<file path="src/rtl/control_sequencer_pkg.sv">
// cpu_ctrl_pkg -- shared state, opcode, ALU-op and strobe bit-index definitions for the control sequencer.
// Revision 1.0
`default_nettype none

package cpu_ctrl_pkg;

  typedef enum logic [3:0] {
    ST_RESET = 4'd0,
    ST_T0    = 4'd1,
    ST_T1    = 4'd2,
    ST_T2    = 4'd3,
    ST_T3    = 4'd4,
    ST_T4    = 4'd5,
    ST_T5    = 4'd6,
    ST_T6    = 4'd7,
    ST_T7    = 4'd8,
    ST_HALT  = 4'd9
  } state_t;

  localparam logic [4:0] OP_LD   = 5'b00000;
  localparam logic [4:0] OP_LDI  = 5'b00001;
  localparam logic [4:0] OP_ST   = 5'b00010;
  localparam logic [4:0] OP_ADD  = 5'b00011;
  localparam logic [4:0] OP_SUB  = 5'b00100;
  localparam logic [4:0] OP_AND  = 5'b00101;
  localparam logic [4:0] OP_OR   = 5'b00110;
  localparam logic [4:0] OP_ADDI = 5'b01100;
  localparam logic [4:0] OP_ANDI = 5'b01101;
  localparam logic [4:0] OP_ORI  = 5'b01110;
  localparam logic [4:0] OP_NOP  = 5'b11010;
  localparam logic [4:0] OP_HALT = 5'b11011;

  localparam logic [4:0] ALU_NONE  = 5'd0;
  localparam logic [4:0] ALU_ADD   = 5'd1;
  localparam logic [4:0] ALU_SUB   = 5'd2;
  localparam logic [4:0] ALU_AND   = 5'd3;
  localparam logic [4:0] ALU_OR    = 5'd4;
  localparam logic [4:0] ALU_INCPC = 5'd14;

  localparam int ZIN     = 18;
  localparam int YIN     = 19;
  localparam int PCIN    = 20;
  localparam int MDRIN   = 21;
  localparam int IRIN    = 24;
  localparam int MARIN   = 25;
  localparam int ZLO_OUT = 19;
  localparam int PC_OUT  = 20;
  localparam int MDR_OUT = 21;
  localparam int C_OUT   = 23;

  function automatic logic [4:0] get_opcode(input logic [31:0] ir);
    return ir[31:27];
  endfunction

  function automatic logic op_is_defined(input logic [4:0] op);
    case (op)
      OP_LD, OP_LDI, OP_ST, OP_ADD, OP_SUB, OP_AND, OP_OR,
      OP_ADDI, OP_ANDI, OP_ORI, OP_NOP, OP_HALT: return 1'b1;
      default:                                   return 1'b0;
    endcase
  endfunction

  // Register and immediate forms of the same operation share one ALU code.
  function automatic logic [4:0] alu_code(input logic [4:0] op);
    case (op)
      OP_ADD, OP_ADDI: return ALU_ADD;
      OP_SUB:          return ALU_SUB;
      OP_AND, OP_ANDI: return ALU_AND;
      OP_OR, OP_ORI:   return ALU_OR;
      default:         return ALU_NONE;
    endcase
  endfunction

endpackage

`default_nettype wire

</file>
<file path="src/rtl/control_sequencer_if.sv">
// control_sequencer_if -- IR/stop inputs and all control strobes between sequencer and datapath.
// Revision 1.0
`default_nettype none

interface control_sequencer_if #(
  parameter int CSW = 5
);
  logic [31:0]    ir;
  logic           stop;
  logic [31:0]    enable;
  logic [31:0]    busSelect;
  logic [CSW-1:0] Control_Signals;
  logic           Gra;
  logic           Grb;
  logic           Grc;
  logic           Rin;
  logic           Rout;
  logic           BAout;
  logic           MD_Read;
  logic           ReadRAM;
  logic           WriteRAM;
  logic           run;
  logic           illegal_op;

  modport master (
    input  ir, stop,
    output enable, busSelect, Control_Signals, Gra, Grb, Grc, Rin, Rout, BAout,
           MD_Read, ReadRAM, WriteRAM, run, illegal_op
  );

  modport slave (
    output ir, stop,
    input  enable, busSelect, Control_Signals, Gra, Grb, Grc, Rin, Rout, BAout,
           MD_Read, ReadRAM, WriteRAM, run, illegal_op
  );
endinterface

`default_nettype wire

</file>
<file path="src/rtl/control_sequencer_ctrl_decode.sv">
// ctrl_decode -- Moore output decode: (state, latched opcode) to every datapath strobe.
// Revision 1.0
`default_nettype none

module ctrl_decode
  import cpu_ctrl_pkg::*;
#(
  parameter int OPW = 5,
  parameter int CSW = 5
) (
  input  state_t         i_state,
  input  logic [OPW-1:0] i_opcode,
  output logic [31:0]    o_enable,
  output logic [31:0]    o_busSelect,
  output logic [CSW-1:0] o_Control_Signals,
  output logic           o_Gra,
  output logic           o_Grb,
  output logic           o_Grc,
  output logic           o_Rin,
  output logic           o_Rout,
  output logic           o_BAout,
  output logic           o_MD_Read,
  output logic           o_ReadRAM,
  output logic           o_WriteRAM,
  output logic           o_run,
  output logic           o_illegal_op
);

  logic       w_rr;
  logic       w_imm;
  logic       w_addr;
  logic       w_ld;
  logic [4:0] w_cs;

  assign w_rr   = (i_opcode == OP_ADD) || (i_opcode == OP_SUB) ||
                  (i_opcode == OP_AND) || (i_opcode == OP_OR);
  assign w_imm  = (i_opcode == OP_ADDI) || (i_opcode == OP_ANDI) || (i_opcode == OP_ORI);
  // ld, ldi and st all form an address/constant as Rb(or 0) + C in T3/T4.
  assign w_addr = (i_opcode == OP_LD) || (i_opcode == OP_LDI) || (i_opcode == OP_ST);
  assign w_ld   = (i_opcode == OP_LD);

  assign o_Control_Signals = CSW'(w_cs);

  always_comb begin
    o_enable     = '0;
    o_busSelect  = '0;
    w_cs         = ALU_NONE;
    o_Gra        = 1'b0;
    o_Grb        = 1'b0;
    o_Grc        = 1'b0;
    o_Rin        = 1'b0;
    o_Rout       = 1'b0;
    o_BAout      = 1'b0;
    o_MD_Read    = 1'b0;
    o_ReadRAM    = 1'b0;
    o_WriteRAM   = 1'b0;
    o_illegal_op = 1'b0;
    o_run        = (i_state != ST_RESET) && (i_state != ST_HALT);

    case (i_state)
      ST_T0: begin
        o_busSelect[PC_OUT] = 1'b1;
        o_enable[MARIN]     = 1'b1;
        o_enable[ZIN]       = 1'b1;
        w_cs                = ALU_INCPC;
      end
      ST_T1: begin
        o_busSelect[ZLO_OUT] = 1'b1;
        o_enable[PCIN]       = 1'b1;
        o_enable[MDRIN]      = 1'b1;
        o_MD_Read            = 1'b1;
        o_ReadRAM            = 1'b1;
      end
      ST_T2: begin
        o_busSelect[MDR_OUT] = 1'b1;
        o_enable[IRIN]       = 1'b1;
      end
      ST_T3: begin
        if (w_rr || w_imm) begin
          o_Grb         = 1'b1;
          o_Rout        = 1'b1;
          o_enable[YIN] = 1'b1;
        end else if (w_addr) begin
          o_Grb         = 1'b1;
          o_BAout       = 1'b1;
          o_enable[YIN] = 1'b1;
        end else begin
          o_illegal_op  = !op_is_defined(5'(i_opcode));
        end
      end
      ST_T4: begin
        o_enable[ZIN] = 1'b1;
        if (w_rr) begin
          o_Grc  = 1'b1;
          o_Rout = 1'b1;
          w_cs   = alu_code(5'(i_opcode));
        end else begin
          o_busSelect[C_OUT] = 1'b1;
          w_cs               = w_imm ? alu_code(5'(i_opcode)) : ALU_ADD;
        end
      end
      ST_T5: begin
        o_busSelect[ZLO_OUT] = 1'b1;
        if (w_addr && (i_opcode != OP_LDI)) begin
          o_enable[MARIN] = 1'b1;
        end else begin
          o_Gra = 1'b1;
          o_Rin = 1'b1;
        end
      end
      ST_T6: begin
        o_enable[MDRIN] = 1'b1;
        if (w_ld) begin
          o_MD_Read = 1'b1;
          o_ReadRAM = 1'b1;
        end else begin
          o_Gra  = 1'b1;
          o_Rout = 1'b1;
        end
      end
      ST_T7: begin
        if (w_ld) begin
          o_busSelect[MDR_OUT] = 1'b1;
          o_Gra                = 1'b1;
          o_Rin                = 1'b1;
        end else begin
          o_WriteRAM = 1'b1;
        end
      end
      default: ;
    endcase
  end

endmodule

`default_nettype wire

</file>
<file path="src/rtl/control_sequencer.sv">
// control_sequencer -- hardwired fetch/decode/execute sequencer: state register, opcode latch, next-state.
// Revision 1.0
`default_nettype none

module control_sequencer
  import cpu_ctrl_pkg::*;
#(
  parameter int OPW = 5,
  parameter int CSW = 5
) (
  input logic                  clk,
  input logic                  clr,
  control_sequencer_if.master  bus
);

  state_t         r_state;
  state_t         w_next;
  logic [OPW-1:0] r_opcode;
  logic           w_mem;

  assign w_mem = (r_opcode == OP_LD) || (r_opcode == OP_ST);

  always_ff @(posedge clk or negedge clr) begin
    if (!clr) begin
      r_state  <= ST_RESET;
      r_opcode <= '0;
    end else begin
      r_state <= w_next;
      // IR holds the freshly fetched word only at the end of T2.
      if (r_state == ST_T2) begin
        r_opcode <= OPW'(get_opcode(bus.ir));
      end
    end
  end

  always_comb begin
    w_next = r_state;
    case (r_state)
      ST_RESET: w_next = ST_T0;
      ST_T0:    w_next = bus.stop ? ST_HALT : ST_T1;
      ST_T1:    w_next = ST_T2;
      ST_T2:    w_next = ST_T3;
      ST_T3: begin
        if (r_opcode == OP_HALT) begin
          w_next = ST_HALT;
        end else if ((r_opcode == OP_NOP) || !op_is_defined(5'(r_opcode))) begin
          w_next = ST_T0;
        end else begin
          w_next = ST_T4;
        end
      end
      ST_T4:    w_next = ST_T5;
      ST_T5:    w_next = w_mem ? ST_T6 : ST_T0;
      ST_T6:    w_next = ST_T7;
      ST_T7:    w_next = ST_T0;
      ST_HALT:  w_next = ST_HALT;
      default:  w_next = ST_RESET;
    endcase
  end

  ctrl_decode #(
    .OPW (OPW),
    .CSW (CSW)
  ) u_decode (
    .i_state           (r_state),
    .i_opcode          (r_opcode),
    .o_enable          (bus.enable),
    .o_busSelect       (bus.busSelect),
    .o_Control_Signals (bus.Control_Signals),
    .o_Gra             (bus.Gra),
    .o_Grb             (bus.Grb),
    .o_Grc             (bus.Grc),
    .o_Rin             (bus.Rin),
    .o_Rout            (bus.Rout),
    .o_BAout           (bus.BAout),
    .o_MD_Read         (bus.MD_Read),
    .o_ReadRAM         (bus.ReadRAM),
    .o_WriteRAM        (bus.WriteRAM),
    .o_run             (bus.run),
    .o_illegal_op      (bus.illegal_op)
  );

endmodule

`default_nettype wire

</file>
<file path="src/flat_wrapper.sv">
// flat-port wrapper written by rule: the top's interface ports become plain ports
module control_sequencer_flat import cpu_ctrl_pkg::*;
#(
  parameter int OPW = 5,
  parameter int CSW = 5
)
  (clk, clr, bus_ir, bus_stop, bus_enable, bus_busSelect, bus_Control_Signals, bus_Gra, bus_Grb, bus_Grc, bus_Rin, bus_Rout, bus_BAout, bus_MD_Read, bus_ReadRAM, bus_WriteRAM, bus_run, bus_illegal_op);
  control_sequencer_if #(.CSW(CSW)) bus_i ();
  input logic clk;
  input logic clr;
  input wire logic [$bits(bus_i.ir)-1:0] bus_ir;
  input wire logic [$bits(bus_i.stop)-1:0] bus_stop;
  output wire logic [$bits(bus_i.enable)-1:0] bus_enable;
  output wire logic [$bits(bus_i.busSelect)-1:0] bus_busSelect;
  output wire logic [$bits(bus_i.Control_Signals)-1:0] bus_Control_Signals;
  output wire logic [$bits(bus_i.Gra)-1:0] bus_Gra;
  output wire logic [$bits(bus_i.Grb)-1:0] bus_Grb;
  output wire logic [$bits(bus_i.Grc)-1:0] bus_Grc;
  output wire logic [$bits(bus_i.Rin)-1:0] bus_Rin;
  output wire logic [$bits(bus_i.Rout)-1:0] bus_Rout;
  output wire logic [$bits(bus_i.BAout)-1:0] bus_BAout;
  output wire logic [$bits(bus_i.MD_Read)-1:0] bus_MD_Read;
  output wire logic [$bits(bus_i.ReadRAM)-1:0] bus_ReadRAM;
  output wire logic [$bits(bus_i.WriteRAM)-1:0] bus_WriteRAM;
  output wire logic [$bits(bus_i.run)-1:0] bus_run;
  output wire logic [$bits(bus_i.illegal_op)-1:0] bus_illegal_op;
  assign bus_i.ir = bus_ir;
  assign bus_i.stop = bus_stop;
  assign bus_enable = bus_i.enable;
  assign bus_busSelect = bus_i.busSelect;
  assign bus_Control_Signals = bus_i.Control_Signals;
  assign bus_Gra = bus_i.Gra;
  assign bus_Grb = bus_i.Grb;
  assign bus_Grc = bus_i.Grc;
  assign bus_Rin = bus_i.Rin;
  assign bus_Rout = bus_i.Rout;
  assign bus_BAout = bus_i.BAout;
  assign bus_MD_Read = bus_i.MD_Read;
  assign bus_ReadRAM = bus_i.ReadRAM;
  assign bus_WriteRAM = bus_i.WriteRAM;
  assign bus_run = bus_i.run;
  assign bus_illegal_op = bus_i.illegal_op;
  control_sequencer #(.OPW(OPW), .CSW(CSW)) u_core (.clk(clk), .clr(clr), .bus(bus_i));
endmodule
</file>
<file path="config.mk">
export PLATFORM = ihp-sg13g2
export DESIGN_NAME = control_sequencer_flat
export DESIGN_NICKNAME = d
export VERILOG_FILES = /design/src/rtl/control_sequencer_pkg.sv /design/src/rtl/control_sequencer_if.sv /design/src/rtl/control_sequencer_ctrl_decode.sv /design/src/rtl/control_sequencer.sv /design/src/flat_wrapper.sv
export SDC_FILE = /design/constraint.sdc
export NUM_CORES = 1
export LEC_CHECK = 0
export BUFFER_PORTS_ARGS = -buffer_cell sg13g2_buf_2
export CAP_MARGIN = 20
export CORE_UTILIZATION = 39
export DETAILED_ROUTE_END_ITERATION = 16
export HOLD_SLACK_MARGIN = 0.15
export PLACE_DENSITY_LB_ADDON = 0.08
export SLEW_MARGIN = 25
export SYNTH_ARGS = -nofsm -noshare
export SYNTH_HDL_FRONTEND = slang
export SYNTH_SLANG_ARGS = --single-unit
</file>
<file path="constraint.sdc">
create_clock -name clk -period 1.1 [get_ports clk]
set_input_delay 0.165 -clock clk [delete_from_list [all_inputs] [get_ports clk]]
set_output_delay 0.165 -clock clk [all_outputs]
set_load 0.005 [all_outputs]
</file>
==> reports/qor.csv, run 1 <==
stage;metric;value;unit
finish;final net count;272;
routing;antenna-violating nets left;0;
floorplan;num rows;17;
floorplan;Die Y-Extent;104;µm
floorplan;Tap Cells;0;
power_and_ir_drop;worst-case vdd ir drop;3.19;mV
finish;Final Core Density;59.3;%
critical_path;critical path fanouts, max;4;
sta;period utilization;106;%
critical_path;worst path cell trace;or4_1, buf_1, and2_1, a22oi_1, nor2_1, buf_2;
yosys;Syn Area/Cell;11.3;µm²
critical_path;CP endpoint kind;output pin;
finish;Layout Cells excl Fill;236;
yosys;Seq/Total Area, Yosys;23.7;%
floorplan;Die X;104;µm
sta;maximum clock rate;0.861;GHz
status;failing checks;setup timing;
sta;Final Hold Vio Count;0;
sta;RSZ-0062 raised after global routing;true;
clock_network;CTS tree;built;
critical_path;CP arrival;1000;ps
clock_network;Worst-Skew Late Latency;160;ps
routing;DRT Pass-1 Iters;4;
finish;share of cells above drive strength 1;34.3;%
yosys;share of Yosys cell area claimed by the top area cell type;23.7;%
routing;Vias;1087;
clock_network;H-tree depth;1;
clock_network;number of CTS-inserted buffers;3;
clock_network;Max clock buf depth;2;
routing;1st-iter DRT viols;60;
global_routing;GR peak layer;Metal2;
yosys;leading area contributor after synthesis;dfrbpq_1;
routing;Post-Route WL;5.22;mm
place;dpl hpwl;4.10;mm
finish;Area growth syn-to-layout;40.4;%
global_routing;grt Metal2 use;15.5;%
sta;skew final;0.738;ps
yosys;mapped cell area;1860;µm²
critical_path;CP peak stage delay;230;ps
global_routing;grt Metal4 use;0;%
sta;# setup viols final;12;
sta;max-fanout violation count;0;
floorplan;Starting Density;42.2;%
yosys;FF+latch count, synth;9;
global_routing;Metal3 usage;10.4;%
place;placed cells;204;
global_routing;vias in the first global route;1091;
yosys;Unique masters post-synth;31;
sta;fin. max-slew vios;0;
clock_network;CTS Root Cell;buf_2;
routing;Routed WL per cell;22.1;µm
sta;Max-slew headroom;93.5;%
finish;Antenna diodes;0;
sta;PnR worst setup slack;-61.9;ps
critical_path;critical path class;reg2out;
worst_hold_path;Worst Hold Class;in2async;
sta;WHS;194;ps
floorplan;Die Area;10800;µm²
clock_network;hold buffer count at cts;0;
floorplan;IO Pins;115;
global_routing;total global routing overflow;0;
global_routing;antenna violations before repair;0;
routing;Post-route DRC;0;
status;status;finished with violations;
critical_path;worst path required time;940;ps
global_routing;first-pass GRT wire length;7.45;mm
yosys;Primary FF master, synth;dfrbpq_1;
clock_network;clock transition at the registers of the reported paths;50;ps
routing;vias per cell;4.61;
power_and_ir_drop;Cell Pwr Density;229;nW/µm²
global_routing;largest net degree at the start of global routing;9;
yosys;largest cells by area after synthesis;dfrbpq_1 (24%), buf_1 (23%), mux2_1 (5.8%);
yosys;Synthesis Warnings;1;
global_routing;Tot GR Track Use;6.31;%
place;gpl congestion;0.590;
place;# port buffers;32;
power_and_ir_drop;P_leak;128;nW
sta;fin crit period;1160;ps
yosys;Post-Synthesis Cells;165;
critical_path;crit start category;register;
sta;Slew @ Worst Pin;163;ps
clock_network;# clock sinks;9;
flow_run;MaxCap Viol Count;0;
critical_path;CP max-delay cell;or4_1;
floorplan;core area;4410;µm²
-- layout make-up --
type,instances,area [µm²]
clock buffer,3,27.2
fill,248,1790
multi-input combinational,85,953
clock inverter,1,5.44
inverter,4,23.6
sequential,9,454
tie,55,399
timing repair buffer,79,755
-- final timing paths --
path,from,endpoint,slack (ps),cells after the start
min,clr,u_core.r_opcode[3],190,1
max,u_core.r_opcode[2],bus_Rin,-60,6
min in group clk,bus_ir[27],u_core.r_opcode[0],190,2
max in group asynchronous,clr,u_core.r_state[0],680,2
max reg2reg,u_core.r_opcode[3],u_core.r_state[3],100,7
min reg2reg,u_core.r_state[0],u_core.r_state[2],400,3
-- sequential cells by signal, indices dropped and copies added, names as in the netlist --
signal,flops
u_core.r_state,4
u_core.r_opcode,5
-- stage by stage --
| stage | total power (W) | area [µm²] | setup slack [ps] | setup TNS (ps) |
|---|---|---|---|---|
| final | 0.000598 | 2620 | -61.9 | -333 |
| after global routing | 0.000626 | 2620 | -137 | -1430 |
| after CTS | 0.000591 | 2370 | -54.1 | -257 |
| after detailed placement | 0.000468 | 2160 | 69.2 | 0 |
| after global placement | 0.000468 | 2160 | 67.4 | 0 |
| after floorplan | 0.000493 | 2260 | 123 | 0 |
-- Yosys cell counts, types with 5 or more instances --
cell type,number
mux2_1,6
dfrbpq_1,9
o21ai_1,5
a21oi_1,6
nand3_1,6
buf_1,59
nor2_1,10
nand2b_1,6
and2_1,5
nor3_1,7
nand2_1,9
-- worst max-delay path: cells and delay by family, from the launching register on --
| kind | cells | cell delay, ps |
|---|---|---|
| flops | 1 | 200 |
| compound gates | 1 | 80 |
| simple gates | 3 | 360 |
| buf+inv | 2 | 190 |
-- cells in the final DEF, fill, tap and decap left out, types with 7 or more instances in the layout --
cell / synthesis / final
tielo: 1 / 55
buf_2: 4 / 41
buf_1: 59 / 33
nand2_1: 9 / 7
dfrbpq_2: 0 / 7
-- timing repair --
item                                    in CTS  in global routing
pin swaps                                    5                 12
endpoints found under the setup margin      16                 19
resized for setup                           22                 24
setup buffers                               13                 16
-- routing by layer --
layer   wire length [µm]  share of wire (%)
Metal4               133                2.5
Metal5                 0                  0
Metal2              2680                 51
Metal3              2400                 46
-- power by group --
part / switching (W) / internal (W)
sequential: 0 / 0.000431
combinational: 0.0000354 / 0.00000742
clock: 0.0000675 / 0.0000568
-- kinds of logic after synthesis --
family / share of synthesized area, %
AO/OA/AOI/OAI: 7.20
XOR/XNOR: 2.34
buffers and inverters: 29.4
flip-flops: 23.7
multiplexers: 5.84
other: 0.389
AND/OR/NAND/NOR: 31.2
Note: power is estimated with default switching activity, not from simulation.
==> run 2, diff against run 1 <==
--- a/config.mk
+++ b/config.mk
@@ -11,6 +11,7 @@
 export DETAILED_ROUTE_END_ITERATION = 16
 export HOLD_SLACK_MARGIN = 0.15
 export PLACE_DENSITY_LB_ADDON = 0.08
+export SKIP_LAST_GASP = 1
 export SLEW_MARGIN = 25
 export SYNTH_ARGS = -nofsm -noshare
 export SYNTH_HDL_FRONTEND = slang
==> run 2 against run 1 <==
The flow still finishes with violations (setup timing); die area unchanged; clock-buffer cell count unchanged; cell count up 1.3%; sequential power about the same; sequential share of layout area up 0.26 points; final area down 1.5%; critical path type unchanged; critical endpoint is now bus_Rout; largest cell class unchanged; highest routed layer unchanged.
==> reports/qor.csv, run 2 (same netlist as run 1, synthesis figures left out) <==
stage;metric;value;unit
finish;register area;454;µm²
sta;Final Hold Vio Count;0;
place;dpl hpwl;4.10;mm
critical_path;most frequent CP cell;buf_2;
power_and_ir_drop;P_leak;125;nW
sta;# setup viols final;8;
status;failing checks;setup timing;
global_routing;Tot GR Track Use;6.25;%
finish;Final Core Density;58.5;%
power_and_ir_drop;worst-case vdd ir drop;5.32;mV
critical_path;CP endpoint kind;output pin;
clock_network;# clock sinks;9;
routing;Post-Route WL;5.36;mm
worst_hold_path;Worst Hold Class;in2async;
floorplan;Die Area;10800;µm²
place;# port buffers;32;
sta;skew final;0.839;ps
routing;DRT Pass-1 Iters;4;
finish;share of cells above drive strength 1;34.7;%
sta;PnR worst setup slack;-63.0;ps
critical_path;r2r worst-path depth;6;
critical_path;CP arrival;1000;ps
floorplan;core area;4410;µm²
finish;Fill cells;265;
routing;Metal4 wire len;68;µm
flow_run;MaxCap Viol Count;0;
sta;fin crit period;1160;ps
sta;Slew @ Worst Pin;165;ps
finish;Biggest register;u_core.r_opcode;
critical_path;reg2reg setup slack;90;ps
critical_path;crit start category;register;
finish;flip-flop count of the largest register after layout;5;
floorplan;Die X;104;µm
critical_path;CP max-delay cell;dfrbpq_2;
finish;Final Cell Area;2580;µm²
global_routing;largest net degree at the start of global routing;9;
routing;Metal2 WL;2.84;mm
critical_path;worst path required time;940;ps
routing;Routed WL per cell;22.4;µm
clock_network;CTS tree;built;
clock_network;Worst-Skew Late Latency;160;ps
critical_path;critical path class;reg2out;
routing;1st-iter DRT viols;56;
floorplan;IO Pins;115;
floorplan;Starting Density;42.2;%
critical_path;WP buf/inv;3;
critical_path;Worst R2R End;u_core.r_opcode[0];
status;status;finished with violations;
finish;commonest non-fill, non-tap cells in the layout;tielo (55), buf_2 (45), buf_1 (35), nor2_2 (7), dfrbpq_2 (7);
routing;Metal3 WL;2.45;mm
sta;fin. max-slew vios;0;
critical_path;CP peak stage delay;190;ps
clock_network;hold buffer count at cts;0;
finish;Area growth syn-to-layout;38.4;%
sta;period utilization;106;%
finish;Multi-input gate area;953;µm²
floorplan;num rows;17;
sta;maximum clock rate;0.860;GHz
routing;antenna-violating nets left;0;
finish;final net count;275;
critical_path;reg2reg start;u_core.r_state[1];
finish;most common cell after layout, fill and taps aside;tielo;
global_routing;total global routing overflow;0;
sta;RSZ-0062 raised after global routing;true;
sta;Max-slew headroom;93.4;%
critical_path;worst path cell trace;buf_4, buf_2, xor2_1, nor4_2, nand3b_1, buf_2;
place;gpl congestion;0.590;
power_and_ir_drop;Cell Pwr Density;232;nW/µm²
clock_network;CTS Root Cell;buf_2;
critical_path;Top delay family on crit path;buffers and inverters;
floorplan;Die Y-Extent;104;µm
clock_network;Max clock buf depth;2;
clock_network;H-tree depth;1;
floorplan;Tap Cells;0;
global_routing;antenna violations before repair;0;
global_routing;first-pass GRT wire length;7.39;mm
finish;Antenna diodes;0;
clock_network;number of CTS-inserted buffers;3;
global_routing;vias in the first global route;1099;
clock_network;clock transition at the registers of the reported paths;50;ps
finish;Top Registers;u_core.r_opcode x5, u_core.r_state x4;
place;Placed Area;2160;µm²
routing;vias per cell;4.54;
critical_path;critical path fanouts, max;6;
sta;max-fanout violation count;0;
routing;Vias;1086;
routing;Post-route DRC;0;
==> run 2: cell count changes in the layout (fill, tap and decap cells not counted), moves of 2 or more <==
cell	previous run	this run
buf_2	41	45
nor3_2	6	4
buf_8	6	1
buf_4	2	4
a21oi_2	0	2
buf_1	33	35
nor3_1	1	3
a21oi_1	6	4
==> run 2: final cells by class <==
class	instances	area share [%]
clock buffer	3	1.06
inverter	4	0.915
timing repair buffer	82	27.8
tie	55	15.5
multi-input combinational	85	36.9
sequential	9	17.6
clock inverter	1	0.211
==> run 2: how the worst max path moves through the flow <==
| stage | cells after the start | slack, ps | to | from |
|---|---|---|---|---|
| after global routing | 6 | -150 | bus_Rout | u_core.r_opcode[2] |
| final | 6 | -60 | bus_Rout | u_core.r_opcode[2] |
| after floorplan | 5 | 120 | bus_enable[19] | u_core.r_state[0] |
| after detailed placement | 5 | 70 | bus_Rout | u_core.r_opcode[2] |
| after CTS | 5 | -50 | bus_ReadRAM | u_core.r_opcode[3] |
| after global placement | 6 | 70 | bus_Rin | u_core.r_opcode[2] |
==> run 2: metal layers <==
layer	vias up	global-route usage [%]	share of wire, %
Metal1	578	-	-
Metal2	488	15.1	53
Metal3	20	10.5	46
Metal5	-	0	0
Metal4	0	0	1.3
==> run 2: power breakdown <==
part / internal, W / switching (W)
registers: 0.000431 / 0
clock network: 0.0000568 / 0.0000678
logic: 0.00000742 / 0.0000355
total: 0.000495 / 0.000103
==> run 2: per-stage QoR <==
step	std cells	hold slack, ps	worst slack, ps	total power [W]	TNS [ps]
6_report	239	194	-63.0	0.000598	-294
5_1_grt	239	173	-145	0.000626	-1490
4_1_cts	221	188	-54.7	0.000591	-267
3_5_place_dp	204	355	69.2	0.000468	0
3_3_place_gp	204	353	67.4	0.000468	0
2_1_floorplan	219	262	123	0.000493	0
==> run 2: repair_timing <==
action,in CTS,in global routing
gates cloned,0,0
endpoints found under the setup margin,16,20
setup buffers,13,18
resized for setup,20,24
pin swaps,5,14
==> run 3, diff against run 2 <==
--- a/config.mk
+++ b/config.mk
@@ -7,8 +7,12 @@
 export LEC_CHECK = 0
 export BUFFER_PORTS_ARGS = -buffer_cell sg13g2_buf_2
 export CAP_MARGIN = 20
-export CORE_UTILIZATION = 39
+export CELL_PAD_IN_SITES_DETAIL_PLACEMENT = 0
+export CELL_PAD_IN_SITES_GLOBAL_PLACEMENT = 1
+export CORE_ASPECT_RATIO = 1.5
+export CORE_UTILIZATION = 25
 export DETAILED_ROUTE_END_ITERATION = 16
+export GPL_ROUTABILITY_DRIVEN = 0
 export HOLD_SLACK_MARGIN = 0.15
 export PLACE_DENSITY_LB_ADDON = 0.08
 export SKIP_LAST_GASP = 1
==> run 3 against run 2 <==
The run still ends with setup timing unresolved; sequential share of layout area is 0.17 points higher; global-route usage shrank 1.5 points; clock skew is 4.0 ps higher; worst hold slack worse by 32 ps; die area up 37%; clock-buffer cell count unchanged; core utilization is 23 points lower; largest power group unchanged; highest routed layer unchanged.
==> reports/qor.csv, run 3 (same netlist as run 1, synthesis figures left out) <==
stage;metric;value;unit
sta;RSZ-0062 raised after global routing;true;
finish;final net count;269;
status;status;finished with violations;
critical_path;Crit. Startpoint;u_core.r_opcode[2];
status;failing checks;setup timing;
routing;Vias;991;
global_routing;first-pass GRT wire length;7.52;mm
global_routing;grt Metal2 use;13.6;%
global_routing;antenna violations before repair;0;
sta;fin. max-slew vios;0;
floorplan;Die Y-Extent;141;µm
critical_path;CP endpoint kind;output pin;
global_routing;Tot GR Track Use;4.71;%
routing;1st-iter DRT viols;51;
clock_network;# clock sinks;9;
routing;antenna-violating nets left;0;
finish;share of cells above drive strength 1;34.8;%
finish;flip-flop count of the largest register after layout;5;
sta;period utilization;103;%
global_routing;grt Metal4 use;0;%
power_and_ir_drop;worst-case vdd ir drop;0.924;mV
finish;Biggest register;u_core.r_opcode;
routing;Routed WL per cell;23.2;µm
floorplan;Die X;105;µm
floorplan;Starting Density;26.1;%
global_routing;total global routing overflow;0;
clock_network;H-tree depth;1;
sta;max-fanout violation count;0;
place;dpl hpwl;4.60;mm
place;Post-Place Worst Slack;48.3;ps
critical_path;reg2reg start;u_core.r_state[1];
place;# port buffers;32;
routing;Post-route DRC;0;
finish;Final Core Density;35.8;%
floorplan;num rows;27;
finish;most common cell after layout, fill and taps aside;tielo;
clock_network;Max clock buf depth;2;
clock_network;clock transition at the registers of the reported paths;40;ps
finish;Top Registers;u_core.r_opcode x5, u_core.r_state x4;
finish;Layout Cells excl Fill;233;
global_routing;Metal3 usage;6.16;%
routing;DRT Pass-1 Iters;4;
finish;Fill cells;514;
global_routing;largest net degree at the start of global routing;9;
finish;commonest non-fill, non-tap cells in the layout;tielo (55), buf_2 (39), buf_1 (31), nor2_1 (8), dfrbpq_2 (8);
finish;Multi-input gate area;943;µm²
finish;Area growth syn-to-layout;37.6;%
finish;register area;455;µm²
floorplan;core area;7150;µm²
worst_hold_path;Worst Hold Class;in2async;
flow_run;MaxCap Viol Count;0;
routing;Post-Route WL;5.41;mm
floorplan;Die Area;14800;µm²
critical_path;critical path fanouts, max;3;
critical_path;critical path class;reg2out;
place;Placed Area;2190;µm²
sta;WHS;163;ps
finish;Antenna diodes;0;
clock_network;hold buffer count at cts;0;
clock_network;Worst-Skew Late Latency;160;ps
sta;# setup viols final;5;
critical_path;worst path required time;940;ps
clock_network;CTS tree;built;
critical_path;CP arrival;970;ps
sta;fin crit period;1140;ps
clock_network;number of CTS-inserted buffers;3;
finish;Final Cell Area;2560;µm²
sta;maximum clock rate;0.880;GHz
sta;Slew @ Worst Pin;229;ps
routing;vias per cell;4.25;
floorplan;IO Pins;115;
global_routing;GR peak layer;Metal2;
power_and_ir_drop;P_leak;292;nW
sta;skew final;4.86;ps
place;placed cells;208;
power_and_ir_drop;Cell Pwr Density;253;nW/µm²
floorplan;Tap Cells;0;
global_routing;vias in the first global route;1064;
sta;Final Hold Vio Count;0;
sta;PnR worst setup slack;-36.8;ps
clock_network;CTS Root Cell;buf_4;
critical_path;crit start category;register;
sta;Max-slew headroom;90.8;%
-- run 3: changes by cell type in the layout (fill, tap and decap cells not counted), moves of 2 or more --
cell     change
buf_4        +2
a21oi_2      -2
buf_2        -6
buf_1        -4
nor2_2       -3
a21oi_1      +2
nor2_1       +3
buf_8        +2
-- run 3: metrics by stage --
stage                     total power (W)  setup TNS [ps]
after floorplan                  0.000493               0
after global placement           0.000468               0
after detailed placement         0.000469               0
after CTS                        0.000642            -247
after global routing             0.000679            -957
final                            0.000648            -147
-- run 3: cell type report --
type / count / area share, %
tie: 55 / 15.6
sequential: 9 / 17.8
inverter: 4 / 0.920
clock buffer: 3 / 1.70
clock inverter: 1 / 0.212
timing repair buffer: 76 / 27.0
multi-input combinational: 85 / 36.8
-- run 3: where the power goes --
part,internal (W),switching (W)
Sequential,0.000433,0
Clock,0.000102,0.0000693
Combinational,0.00000740,0.0000358
Total,0.000543,0.000105
-- run 3: worst paths after layout --
| kind | cells past startpoint | slack, ps | endpoint |
|---|---|---|---|
| setup / recovery | 6 | -40 | bus_Rin |
| hold / removal | 1 | 160 | u_core.r_opcode[1] |
| setup reg to reg | 5 | 90 | u_core.r_opcode[4] |
| hold reg to reg | 2 | 400 | u_core.r_state[2] |
| max in group asynchronous | 2 | 640 | u_core.r_state[3] |
| min in group clk | 2 | 190 | u_core.r_opcode[2] |
-- run 3: worst max-delay path, cell delays in order (launching register included) --
cell	delay (ps)
dfrbpq_2	200
or4_1	220
buf_2	100
and2_1	80
a22oi_1	80
nor2_1	50
buf_2	80
-- run 3: metal layers --
| layer | part of all wire, % | vias up | wire [µm] |
|---|---|---|---|
| Metal4 | 0.92 | 0 | 50 |
| Metal3 | 34 | 11 | 1860 |
| Metal2 | 65 | 412 | 3510 |
| Metal5 | 0 | - | 0 |
| Metal1 | - | 568 | - |
-- run 3: timing repair --
action	in CTS	in global routing
resized for setup	21	19
setup buffers	9	12
endpoints found under the setup margin	18	19
pin swaps	6	11
